<file path="src/rtl/mem_resp_pkg.sv">
// Shared types and constants for the byte-wide memory responder.
// Used by the top-level FSM and the per-byte access timer.
package mem_resp_pkg;

  typedef enum logic [1:0] {
    IDLE   = 2'd0,
    ACC_LO = 2'd1,
    ACC_HI = 2'd2,
    ACK    = 2'd3
  } state_t;

  // Four bits cover the full 0..15 range of extra wait cycles.
  localparam int CNT_W = 4;

  localparam int LO = 0;
  localparam int HI = 1;

endpackage

</file>
<file path="src/rtl/mem_byte_responder_if.sv">
// CPU request/response bus plus the byte-wide memory port of the responder.
// The slave modport is the responder's view; master is the CPU/memory environment.
interface mem_byte_responder_if #(
  parameter int ADDR_W = 16
);

  logic              req;
  logic [ADDR_W-1:0] addr;
  logic              word;
  logic              we;
  logic [15:0]       wdata;
  logic [15:0]       rdata;
  logic              ack;
  logic              busy;
  logic [ADDR_W-1:0] mem_addr;
  logic [7:0]        mem_wdata;
  logic [7:0]        mem_rdata;
  logic              mem_en;
  logic              mem_we;

  modport slave (
    input  req, addr, word, we, wdata, mem_rdata,
    output rdata, ack, busy, mem_addr, mem_wdata, mem_en, mem_we
  );

  modport master (
    output req, addr, word, we, wdata, mem_rdata,
    input  rdata, ack, busy, mem_addr, mem_wdata, mem_en, mem_we
  );

endinterface

</file>
<file path="src/rtl/access_timer.sv">
// Loadable down-counter timing one byte access of WAIT_CYCLES+1 cycles.
// start loads the count on the cycle before a phase; last flags the phase's final cycle.
module access_timer
  import mem_resp_pkg::*;
#(
  parameter int WAIT_CYCLES = 0
) (
  input  logic clk_no_inhibit,
  input  logic reset_n,
  input  logic start,
  output logic last
);

  logic [CNT_W-1:0] count;

  always_ff @(posedge clk_no_inhibit or negedge reset_n) begin
    if (!reset_n) begin
      count <= '0;
    end else if (start) begin
      count <= CNT_W'(WAIT_CYCLES);
    end else if (count != '0) begin
      count <= count - CNT_W'(1);
    end
  end

  assign last = (count == '0);

endmodule

</file>
<file path="src/rtl/mem_byte_responder.sv">
// Memory-side responder: serves byte/word requests one byte access at a time
// from a byte-wide memory and returns little-endian 16-bit read data with a one-cycle ack.
module mem_byte_responder
  import mem_resp_pkg::*;
#(
  parameter int ADDR_W      = 16,
  parameter int WAIT_CYCLES = 0
) (
  input logic                 clk_no_inhibit,
  input logic                 reset_n,
  mem_byte_responder_if.slave bus
);

  state_t            state;
  state_t            state_next;
  logic [ADDR_W-1:0] addr_q;
  logic              word_q;
  logic              we_q;
  logic [15:0]       wdata_q;
  logic [7:0]        lo_q;
  logic [1:0][7:0]   rdata_q;
  logic              accept;
  logic              start;
  logic              last;

  access_timer #(
    .WAIT_CYCLES(WAIT_CYCLES)
  ) u_timer (
    .clk_no_inhibit(clk_no_inhibit),
    .reset_n       (reset_n),
    .start         (start),
    .last          (last)
  );

  always_ff @(posedge clk_no_inhibit or negedge reset_n) begin
    if (!reset_n) begin
      state <= IDLE;
    end else begin
      state <= state_next;
    end
  end

  // Memory strobes are decoded from the state so a reset drops them immediately.
  always_comb begin
    state_next    = state;
    accept        = 1'b0;
    start         = 1'b0;
    bus.ack       = 1'b0;
    bus.mem_en    = 1'b0;
    bus.mem_addr  = '0;
    bus.mem_wdata = 8'h00;
    case (state)
      IDLE: begin
        if (bus.req) begin
          accept     = 1'b1;
          start      = 1'b1;
          state_next = ACC_LO;
        end
      end
      ACC_LO: begin
        bus.mem_en    = 1'b1;
        bus.mem_addr  = addr_q;
        bus.mem_wdata = wdata_q[7:0];
        if (last) begin
          start      = word_q;
          state_next = word_q ? ACC_HI : ACK;
        end
      end
      ACC_HI: begin
        bus.mem_en    = 1'b1;
        bus.mem_addr  = addr_q + ADDR_W'(1);
        bus.mem_wdata = wdata_q[15:8];
        if (last) begin
          state_next = ACK;
        end
      end
      ACK: begin
        bus.ack    = 1'b1;
        state_next = IDLE;
      end
      default: state_next = IDLE;
    endcase
    bus.mem_we = bus.mem_en & we_q;
    bus.busy   = (state != IDLE);
  end

  // rdata is loaded on the edge into ACK so it is already valid while ack is high.
  always_ff @(posedge clk_no_inhibit or negedge reset_n) begin
    if (!reset_n) begin
      addr_q  <= '0;
      word_q  <= 1'b0;
      we_q    <= 1'b0;
      wdata_q <= 16'h0000;
      lo_q    <= 8'h00;
      rdata_q <= '0;
    end else begin
      if (accept) begin
        addr_q  <= bus.addr;
        word_q  <= bus.word;
        we_q    <= bus.we;
        wdata_q <= bus.wdata;
      end
      if (!we_q && last) begin
        if (state == ACC_LO) begin
          lo_q <= bus.mem_rdata;
          if (!word_q) begin
            rdata_q[HI] <= 8'h00;
            rdata_q[LO] <= bus.mem_rdata;
          end
        end else if (state == ACC_HI) begin
          rdata_q[HI] <= bus.mem_rdata;
          rdata_q[LO] <= lo_q;
        end
      end
    end
  end

  assign bus.rdata = rdata_q;

endmodule
</file>
<file path="src/flat_wrapper.sv">
// flat-port wrapper written by rule: the top's interface ports become plain ports
module mem_byte_responder_flat import mem_resp_pkg::*;
#(
  parameter int ADDR_W      = 16,
  parameter int WAIT_CYCLES = 0
)
  (clk_no_inhibit, reset_n, bus_req, bus_addr, bus_word, bus_we, bus_wdata, bus_mem_rdata, bus_rdata, bus_ack, bus_busy, bus_mem_addr, bus_mem_wdata, bus_mem_en, bus_mem_we);
  mem_byte_responder_if #(.ADDR_W(ADDR_W)) bus_i ();
  input logic clk_no_inhibit;
  input logic reset_n;
  input wire logic [$bits(bus_i.req)-1:0] bus_req;
  input wire logic [$bits(bus_i.addr)-1:0] bus_addr;
  input wire logic [$bits(bus_i.word)-1:0] bus_word;
  input wire logic [$bits(bus_i.we)-1:0] bus_we;
  input wire logic [$bits(bus_i.wdata)-1:0] bus_wdata;
  input wire logic [$bits(bus_i.mem_rdata)-1:0] bus_mem_rdata;
  output wire logic [$bits(bus_i.rdata)-1:0] bus_rdata;
  output wire logic [$bits(bus_i.ack)-1:0] bus_ack;
  output wire logic [$bits(bus_i.busy)-1:0] bus_busy;
  output wire logic [$bits(bus_i.mem_addr)-1:0] bus_mem_addr;
  output wire logic [$bits(bus_i.mem_wdata)-1:0] bus_mem_wdata;
  output wire logic [$bits(bus_i.mem_en)-1:0] bus_mem_en;
  output wire logic [$bits(bus_i.mem_we)-1:0] bus_mem_we;
  assign bus_i.req = bus_req;
  assign bus_i.addr = bus_addr;
  assign bus_i.word = bus_word;
  assign bus_i.we = bus_we;
  assign bus_i.wdata = bus_wdata;
  assign bus_i.mem_rdata = bus_mem_rdata;
  assign bus_rdata = bus_i.rdata;
  assign bus_ack = bus_i.ack;
  assign bus_busy = bus_i.busy;
  assign bus_mem_addr = bus_i.mem_addr;
  assign bus_mem_wdata = bus_i.mem_wdata;
  assign bus_mem_en = bus_i.mem_en;
  assign bus_mem_we = bus_i.mem_we;
  mem_byte_responder #(.ADDR_W(ADDR_W), .WAIT_CYCLES(WAIT_CYCLES)) u_core (.clk_no_inhibit(clk_no_inhibit), .reset_n(reset_n), .bus(bus_i));
endmodule
</file>
<file path="config.mk">
export PLATFORM = ihp-sg13g2
export DESIGN_NAME = mem_byte_responder_flat
export DESIGN_NICKNAME = d
export VERILOG_FILES = /design/src/rtl/mem_resp_pkg.sv /design/src/rtl/mem_byte_responder_if.sv /design/src/rtl/access_timer.sv /design/src/rtl/mem_byte_responder.sv /design/src/flat_wrapper.sv
export SDC_FILE = /design/constraint.sdc
export NUM_CORES = 1
export LEC_CHECK = 0
export BUFFER_PORTS_ARGS = -buffer_cell sg13g2_buf_2
export CORE_MARGIN = 35
export CORE_UTILIZATION = 35
export CTS_BUF_LIST = sg13g2_buf_8
export CTS_CLUSTER_SIZE = 5
export DETAILED_ROUTE_END_ITERATION = 8
export SLEW_MARGIN = 10
export SYNTH_ARGS = -nofsm -noshare
export SYNTH_HDL_FRONTEND = slang
export SYNTH_SLANG_ARGS = --single-unit
</file>
<file path="constraint.sdc">
create_clock -name clk_no_inhibit -period 1 [get_ports clk_no_inhibit]
set_input_delay 0.25 -clock clk_no_inhibit [delete_from_list [all_inputs] [get_ports clk_no_inhibit]]
set_output_delay 0.25 -clock clk_no_inhibit [all_outputs]
set_load 0.03 [all_outputs]
</file>
---- After elaboration in Yosys (flattened, before gate mapping) ----
Cells that the tools add are included.
storage, ports and cells
  register bits ........................... 64
  input port bits ......................... 45
  output and inout port bits .............. 44
  word-level logic and storage cells ...... 49
operators by class
  $add $sub $neg .......................... 2
  equal/unequal tests ..................... 7
  muxes and demuxes ....................... 18
  bitwise operators ....................... 1
  reduce and logical (&&, ||, !) cells .... 12
operators by type and width
  kind                                                                      number
  16-bit two-way mux                                                        3
  16-bit case mux with 2 select lines                                       1
  16-bit by 1-bit adder with 16-bit output (second input constant)          1
  8-bit case mux with 2 select lines                                        1
  4-bit two-way mux                                                         2
  2-bit case mux with 4 select lines                                        1
  1-bit two-way mux                                                         6
  2-bit two-way mux                                                         3
  3-bit AND reduction                                                       2
  2-bit nonzero test                                                        3
  2-bit == test (second input constant)                                     2
  4-bit zero test                                                           1
  2-bit by 1-bit inequality test with 1-bit output (second input constant)  2
  2-bit inequality test (second input constant)                             2
  4-bit nonzero test                                                        1
  4-bit by 1-bit subtractor with 4-bit output (second input constant)       1
  2-bit by 1-bit == test with 1-bit output (second input constant)          1
  2-bit zero test                                                           1
  1-bit case mux with 2 select lines                                        1
  2-bit AND reduction                                                       1
  2-bit OR reduction                                                        1
  1-bit bitwise AND                                                         1
  1-bit logical AND                                                         1
  1-bit zero test                                                           1

---- Depth between registers and ports, before layout ----
Gate-level depths: netlist of run 1.
  word-level depth ........................ 4
  gate-level depth with buffers ........... 8

---- Cells and area by module ----
A second synthesis of run 1 with hierarchy kept.
unflattened totals
  cells, all modules ...................... 266
  area total of the unflattened synthesis .. 5698.6 µm²
by module, submodules not included
  module              instances  cells each  area an instance (µm²)  seq. area each (µm²)
  mem_byte_responder  1          249         5382.9                  2939.3
  access_timer        1          17          315.7                   196.0

---- Least setup slack after synthesis of run 1 ----
No wires, ideal clock.
  path kind ............................... reg-to-output
  start ................................... reg u_core.addr_q[1]
  end ..................................... out bus_mem_addr[10]
  arrival time ............................ 1.011 ns
  slack ................................... -0.261 ns
  stages on the path, launching flop included .. 6
  path buffers ............................ 1
  cell sequence ........................... dfrbpq_1 -> nand4_1 -> buf_1 -> or3_1 -> or3_1 -> a21oi_1
between the ends
  longest elaborated chain between the ends .. 2
RTL lines
  element                                   line                      source
  from (decl)                               mem_byte_responder.sv:16  logic [ADDR_W-1:0] addr_q;
  from (signal assigned)                    mem_byte_responder.sv:98  addr_q <= bus.addr;
  16-bit by 1-bit adder with 16-bit output  mem_byte_responder.sv:71  bus.mem_addr = addr_q + ADDR_W'(1);
  16-bit case mux with 2 select lines       mem_byte_responder.sv:52  case (state)
  to (decl)                                 flat_wrapper.sv:20        output wire logic [$bits(bus_i.mem_addr)-1:0] bus_mem_addr;
Every way passes these cells.

---- Worst setup path in the final report of run 1 ----
  start ................................... reg u_core.addr_q[3]
  end ..................................... out bus_mem_addr[7]
Same word-level chain as after synthesis.

==> metrics.md, run 1 <==
| Metric | Value |
|---|---|
| Max-fanout violation count | 1 |
| DR WL/cell | 29.8 um |
| PortBufs | 88 |
| Clk Latency, worst-skew pair | 220 ps |
| Vias per inst | 5.51 |
| WP data arrival | 1190 ps |
| Simple-gate area share of the yosys netlist | 0.122 |
| Synth Instances | 270 |
| Antenna Nets Post-Route | 0 |
| CP max FO | 5 |
| GR Util Metal2 | 0.116 |
| CTS tree | built |
| Ranking of synthesized cells by area | dfrbpq_1 (55%), mux2_1 (20%), xnor2_1 (2.3%), a22oi_1 (2.3%), o21ai_1 (2.1%) |
| GRT busiest layer | Metal2 |
| WHS | 190 ps |
| Initial core utilization | 0.368 |
| Drt pass-1 iters | 4 |
| Worst EP required | 750 ps |
| Post-synth top cells | dfrbpq_1 (64), mux2_1 (64), inv_1 (19) |
| Unrepaired setup endpoints after global routing | true |
| Internal | 0.0110 W |
| Critical Path Sink Type | output pin |
| Sequential area share after synthesis | 0.553 |
| Largest family of logic cells by synthesized area | multiplexers |
| Gr ovfl total | 0 |
| Yosys top cell by area | dfrbpq_1 |
| Largest net degree at the start of global routing | 17 |
| GR Layer Usage Metal3 | 0.0751 |
| Final Cycle Share | 1.44 |
| Dpl ws | -222 ps |
| Violated checks | max-fanout violations, negative setup slack |
| Final net count | 498 |
| Area Overhead vs Synth | 56.7% |
| Fin. Hold Viols | 0 |
| DRC viols | 0 |
| Proportion of power drawn by combinational gates | 0.503 |
| Final slew viol count | 0 |
| Pleak | 505 nW |
| Final setup violation count | 90 |
| Top-area cell type share of the netlist area | 0.553 |
| Xor/xnor share of the synthesized area | 0.0256 |
| Global-route wire length before repair | 20,100 um |
| Syn_area_per_cell | 21.0 um2 |
| Post-synthesis compound-gate area fraction | 0.0502 |
| Worst Max-Slew Pin Slew | 203 ps |
| #FFs+latches synth | 64 |
| Sw power | 0.00440 W |
| Fraction of power spent switching nets | 0.286 |
| Core footprint | 15,400 um2 |
| Ys flop type | dfrbpq_1 |
| Status | finished, violations left |
| Cell Rows | 32 |
| Sequential Power Share | 0.365 |
| Power density cells | 1730 nW/um2 |
| Die W | 197 um |
| DP HPWL | 10,400 um |
| ANT cells | 0 |
| Max_slew headroom | 0.919 |
| CTS max path bufs | 2 |
| Clock Power Share | 0.132 |
| Setup ws final | -439 ps |
| Die area | 38,900 um2 |
| Routed wire length | 13,900 um |
| Total GRT Usage | 0.0468 |
| Skew final | 3.84 ps |
| Total CTS buffers | 17 |
| Post-synthesis mux area share | 0.205 |
| Max Freq | 695 MHz |
| Metal4 Track Usage GR | 0 |
| Share of layout cells above drive strength 1 | 0.438 |
| Min Clock Period, post-route | 1440 ps |
| Vias in the first global route | 2,756 |
| Synthesis warning total | 1 |
| Clk sink count | 64 |
| Worst setup SP type | flop |
| Count of H-tree levels built during CTS | 4 |
| Initial drt markers | 134 |
| Initial antenna violation count | 0 |
| Netlist cell types | 30 |
| Routed via count | 2,566 |
| Clock-pin slew on the worst setup and hold paths | 30 ps |
| Synth Cell Area | 5670 um2 |
| Tap cells | 0 |
| Setup CP Type | flop to output pin |
| Syn_nets | 315 |
| VDD IR max | 0.0196 V |
| Final RePlAce weighted congestion | 0.535 |
| Max-cap violation count | 0 |
| Hold-fix buffers, CTS | 0 |
| Root buf cell | buf_8 |
| Die Span Y | 197 um |
| Tightest Hold Check Type | input port to flop |
| I/O pin count | 89 |
[stage by stage]
stage	cell area, um2	cells	setup TNS, ps	utilization	total power [W]
floorplan	5820	270	-1460	-	0.00908
global placement	7180	413	-3930	0.467	0.0110
detailed placement	7180	413	-3900	0.467	0.0110
CTS	8640	461	-18690	0.562	0.0150
global route	8880	466	-22950	0.577	0.0161
finish	8880	466	-17360	0.577	0.0154
[registers in the layout (all words and copies together), names as in the netlist]
register,cells
u_core.bus.rdata,16
u_core.addr_q,16
u_core.state,2
u_core.we_q,1
u_core.word_q,1
u_core.u_timer.count,4
u_core.lo_q,8
u_core.wdata_q,16
[cells by family after synthesis]
kind of cell           Yosys count
XOR/XNOR                        10
buffers and inverters           32
multiplexers                    64
AND/OR/NAND/NOR                 71
flip-flops                      64
AO/OA/AOI/OAI                   29
[power by group through the flow]
stage | logic [W] | clock network, W | registers, W
after floorplan | 0.00319 | 0 | 0.00589
after detailed placement | 0.00541 | 0 | 0.00563
after global routing | 0.00822 | 0.00217 | 0.00571
after CTS | 0.00728 | 0.00207 | 0.00562
after global placement | 0.00537 | 0 | 0.00561
final | 0.00774 | 0.00203 | 0.00563
[timing repair]
item,in CTS,in global routing
setup buffers,16,9
gates resized for setup,104,22
endpoints found under the setup margin,72,90
pin swaps,29,22
gates cloned,0,0
[placed cells by master, fill, tap and decap left out]
cell type	n
inv_8	1
nand2_2	4
buf_2	76
nand3_1	4
a21oi_2	3
dfrbpq_2	6
nor2b_2	3
inv_2	2
a22oi_1	12
buf_8	63
nor4_1	1
nand4_1	6
nor3_2	6
a21oi_1	1
mux2_2	2
buf_1	36
nand2_1	6
nor4_2	4
or3_1	2
buf_16	13
nor2b_1	4
nor2_2	11
xor2_1	1
inv_1	31
and4_1	1
dfrbpq_1	58
nand2b_2	2
nor3_1	1
mux2_1	62
buf_4	6
and2_1	9
o21ai_1	13
and3_1	1
xnor2_1	9
nand3b_1	1
nand2b_1	1
nor2_1	2
and2_2	1
or2_2	1
[layer usage]
layer	vias up	share of wire	wire, um
Metal3	39	0.43	5980
Metal5	-	0	0
Metal4	0	0.011	156
Metal1	1375	-	-
Metal2	1152	0.56	7730
[final cells by class]
type,instances,area [um2]
clock buffer,17,401
clock inverter,15,81.6
fill,776,6500
inverter,19,120
multi-input combinational,174,2420
sequential,64,3150
timing repair buffer,177,2710
[final timing paths]
path / from / endpoint / slack [ps] / depth (start not counted)
worst max-delay path: u_core.addr_q[3] / bus_mem_addr[7] / -440 / 7
worst min-delay path: bus_addr[14] / u_core.addr_q[14] / 190 / 3
worst max register to register: u_core.state[0] / u_core.bus.rdata[5] / -200 / 10
worst min register to register: u_core.bus.rdata[9] / u_core.bus.rdata[9] / 310 / 1
max in group asynchronous: reset_n / u_core.bus.rdata[5] / 400 / 3
min in group asynchronous: reset_n / u_core.wdata_q[5] / 300 / 1
[worst max-delay path: stages, from the launching register on]
cell	delay, ps
dfrbpq_1	180
nand4_1	130
buf_4	120
nor3_2	150
buf_1	120
xnor2_1	90
nor2_2	90
buf_8	100
No activity file was read; power rests on OpenSTA's default activity.
==> run 2, diff against run 1 <==
--- a/config.mk
+++ b/config.mk
@@ -7,10 +7,11 @@
 export LEC_CHECK = 0
 export BUFFER_PORTS_ARGS = -buffer_cell sg13g2_buf_2
 export CORE_MARGIN = 35
-export CORE_UTILIZATION = 35
+export CORE_UTILIZATION = 49
 export CTS_BUF_LIST = sg13g2_buf_8
 export CTS_CLUSTER_SIZE = 5
 export DETAILED_ROUTE_END_ITERATION = 8
+export PLACE_DENSITY = 0.79
 export SLEW_MARGIN = 10
 export SYNTH_ARGS = -nofsm -noshare
 export SYNTH_HDL_FRONTEND = slang
==> run 2 against run 1 <==
Compared with the run above: the flow still finishes with violations (max-fanout violations, negative setup slack); register-to-register slack better by 100 ps; sequential power about the same; combinational power is 8.8% lower; clock power about the same.
==> metrics.md, run 2 (same netlist as run 1, synthesis figures left out) <==
| Metric | Value |
|---|---|
| Hold-fix buffers, CTS | 0 |
| Die area | 31,500 um2 |
| Sequential Power Share | 0.383 |
| WHS | 198 ps |
| Max-cap violation count | 0 |
| Tightest Hold Check Type | input port to flop |
| Worst reg-to-reg path cell count | 7 |
| Worst path slowest cell | dfrbpq_2 |
| Count of H-tree levels built during CTS | 4 |
| Fraction of power spent switching nets | 0.298 |
| Metal3 wire length | 5580 um |
| Clock Power Share | 0.139 |
| Critical Path Sink Type | output pin |
| Clock-pin slew on the worst setup and hold paths | 30 ps |
| Routed wire length | 14,700 um |
| Power density cells | 1750 nW/um2 |
| Vias in the first global route | 2,705 |
| Most common cell after layout, fill and taps aside | buf_2 |
| Top delay family on crit path | buffers and inverters |
| Final Cycle Share | 1.46 |
| CP cell instances | nand4_1 -> buf_4 -> nor3_2 -> buf_1 -> nand2_2 -> mux2_2 -> buf_8 |
| Proportion of power drawn by combinational gates | 0.478 |
| Tap cells | 0 |
| Die Span Y | 178 um |
| Final Util | 0.771 |
| Status | finished, violations left |
| CTS tree | built |
| Initial antenna violation count | 0 |
| Initial drt markers | 120 |
| Area Overhead vs Synth | 48.7% |
| Initial core utilization | 0.519 |
| Skew final | 6.93 ps |
| Hold Path Stages | 3 |
| Total CTS buffers | 17 |
| Core footprint | 10,900 um2 |
| Worst path depth | 7 |
| Final RePlAce weighted congestion | 0.537 |
| CP max stage delay | 190 ps |
| Fill cell count | 382 |
| Share of layout cells above drive strength 1 | 0.401 |
| Final setup violation count | 76 |
| Internal | 0.0104 W |
| PortBufs | 88 |
| Final slew viol count | 0 |
| Max_slew headroom | 0.909 |
| TNS Setup | -11,860 ps |
| Drt pass-1 iters | 4 |
| DP HPWL | 10,600 um |
| Unrepaired setup endpoints after global routing | true |
| WL Metal4 | 398 um |
| Worst EP required | 750 ps |
| Antenna Nets Post-Route | 0 |
| Sw power | 0.00440 W |
| CP max FO | 5 |
| Setup ws final | -464 ps |
| Gr ovfl total | 0 |
| Most frequent cells in the layout | buf_2 (75), buf_8 (64), mux2_1 (62), dfrbpq_1 (58), buf_1 (44) |
| Top sig layer | Metal4 |
| CTS max path bufs | 2 |
| Largest net degree at the start of global routing | 17 |
| Die W | 178 um |
| Pleak | 253 nW |
| Max-fanout violation count | 1 |
| Setup CP Type | flop to output pin |
| Crit path buf inv count | 3 |
| Cell Rows | 27 |
| Global-route wire length before repair | 20,000 um |
| Fin. Hold Viols | 0 |
| I/O pin count | 89 |
| Clk sink count | 64 |
| Worst Max-Slew Pin Slew | 229 ps |
| Clk Latency, worst-skew pair | 220 ps |
| Vias per inst | 5.85 |
| Routed via count | 2,716 |
| Root buf cell | buf_8 |
| VDD IR max | 0.0206 V |
| WP data arrival | 1210 ps |
| ANT cells | 0 |
| Max Freq | 683 MHz |
| Min Clock Period, post-route | 1460 ps |
| DRC viols | 0 |
| DR WL/cell | 31.7 um |
| Worst setup SP type | flop |
| Final net count | 496 |
| Violated checks | max-fanout violations, negative setup slack |
| Total power | 0.0148 W |
| Total GRT Usage | 0.0583 |
| Metal2 Routed Length | 8720 um |
-- run 2: metal layers --
layer   vias up  GRT usage
Metal4        0          0
Metal1     1376          -
Metal2     1277      0.159
Metal3       63     0.0826
Metal5        -          0
-- run 2: power by group through the flow --
stage          sequential, W  combinational (W)  clock (W)
6_report             0.00566            0.00706    0.00205
5_1_grt              0.00575            0.00747    0.00218
4_1_cts              0.00563            0.00626    0.00206
3_5_place_dp         0.00563            0.00531          0
3_3_place_gp         0.00559            0.00521          0
2_1_floorplan        0.00589            0.00319          0
-- run 2: cell type report --
class / count / area (um2) / share of cell area
sequential: 64 / 3150 / 0.373
multi-input combinational: 174 / 2390 / 0.284
clock inverter: 15 / 81.6 / 0.00969
inverter: 19 / 105 / 0.0125
timing repair buffer: 175 / 2300 / 0.273
clock buffer: 17 / 401 / 0.0476
-- run 2: worst paths after layout --
path	slack [ps]	end	startpoint
hold reg to reg	310	u_core.bus.rdata[9]	u_core.bus.rdata[9]
hold / removal	200	u_core.addr_q[15]	bus_addr[15]
min in group asynchronous	280	u_core.we_q	reset_n
max in group asynchronous	100	u_core.wdata_q[1]	reset_n
setup reg to reg	-100	u_core.bus.rdata[11]	u_core.state[0]
setup / recovery	-460	bus_mem_addr[13]	u_core.addr_q[0]
-- run 2: per-stage QoR --
step           worst slack, ps  area (um2)  instances
3_5_place_dp              -226        7080        413
3_3_place_gp              -174        7070        411
6_report                  -464        8430        464
4_1_cts                   -420        8030        450
2_1_floorplan             -138        5820        270
5_1_grt                   -554        8430        464
-- run 2: repair_timing --
action                                  4_1_cts  5_1_grt
pin swaps                                    13       22
setup buffers                                 6       16
endpoints found under the setup margin       40       90
gates resized for setup                      60       38
-- run 2: worst reg2reg max path, stage by stage (launching register included) --
cell      delay, ps
dfrbpq_2        190
buf_8            80
buf_2            70
nand2b_2         70
o21ai_1         120
nand3b_1        150
buf_4           140
mux2_1          160
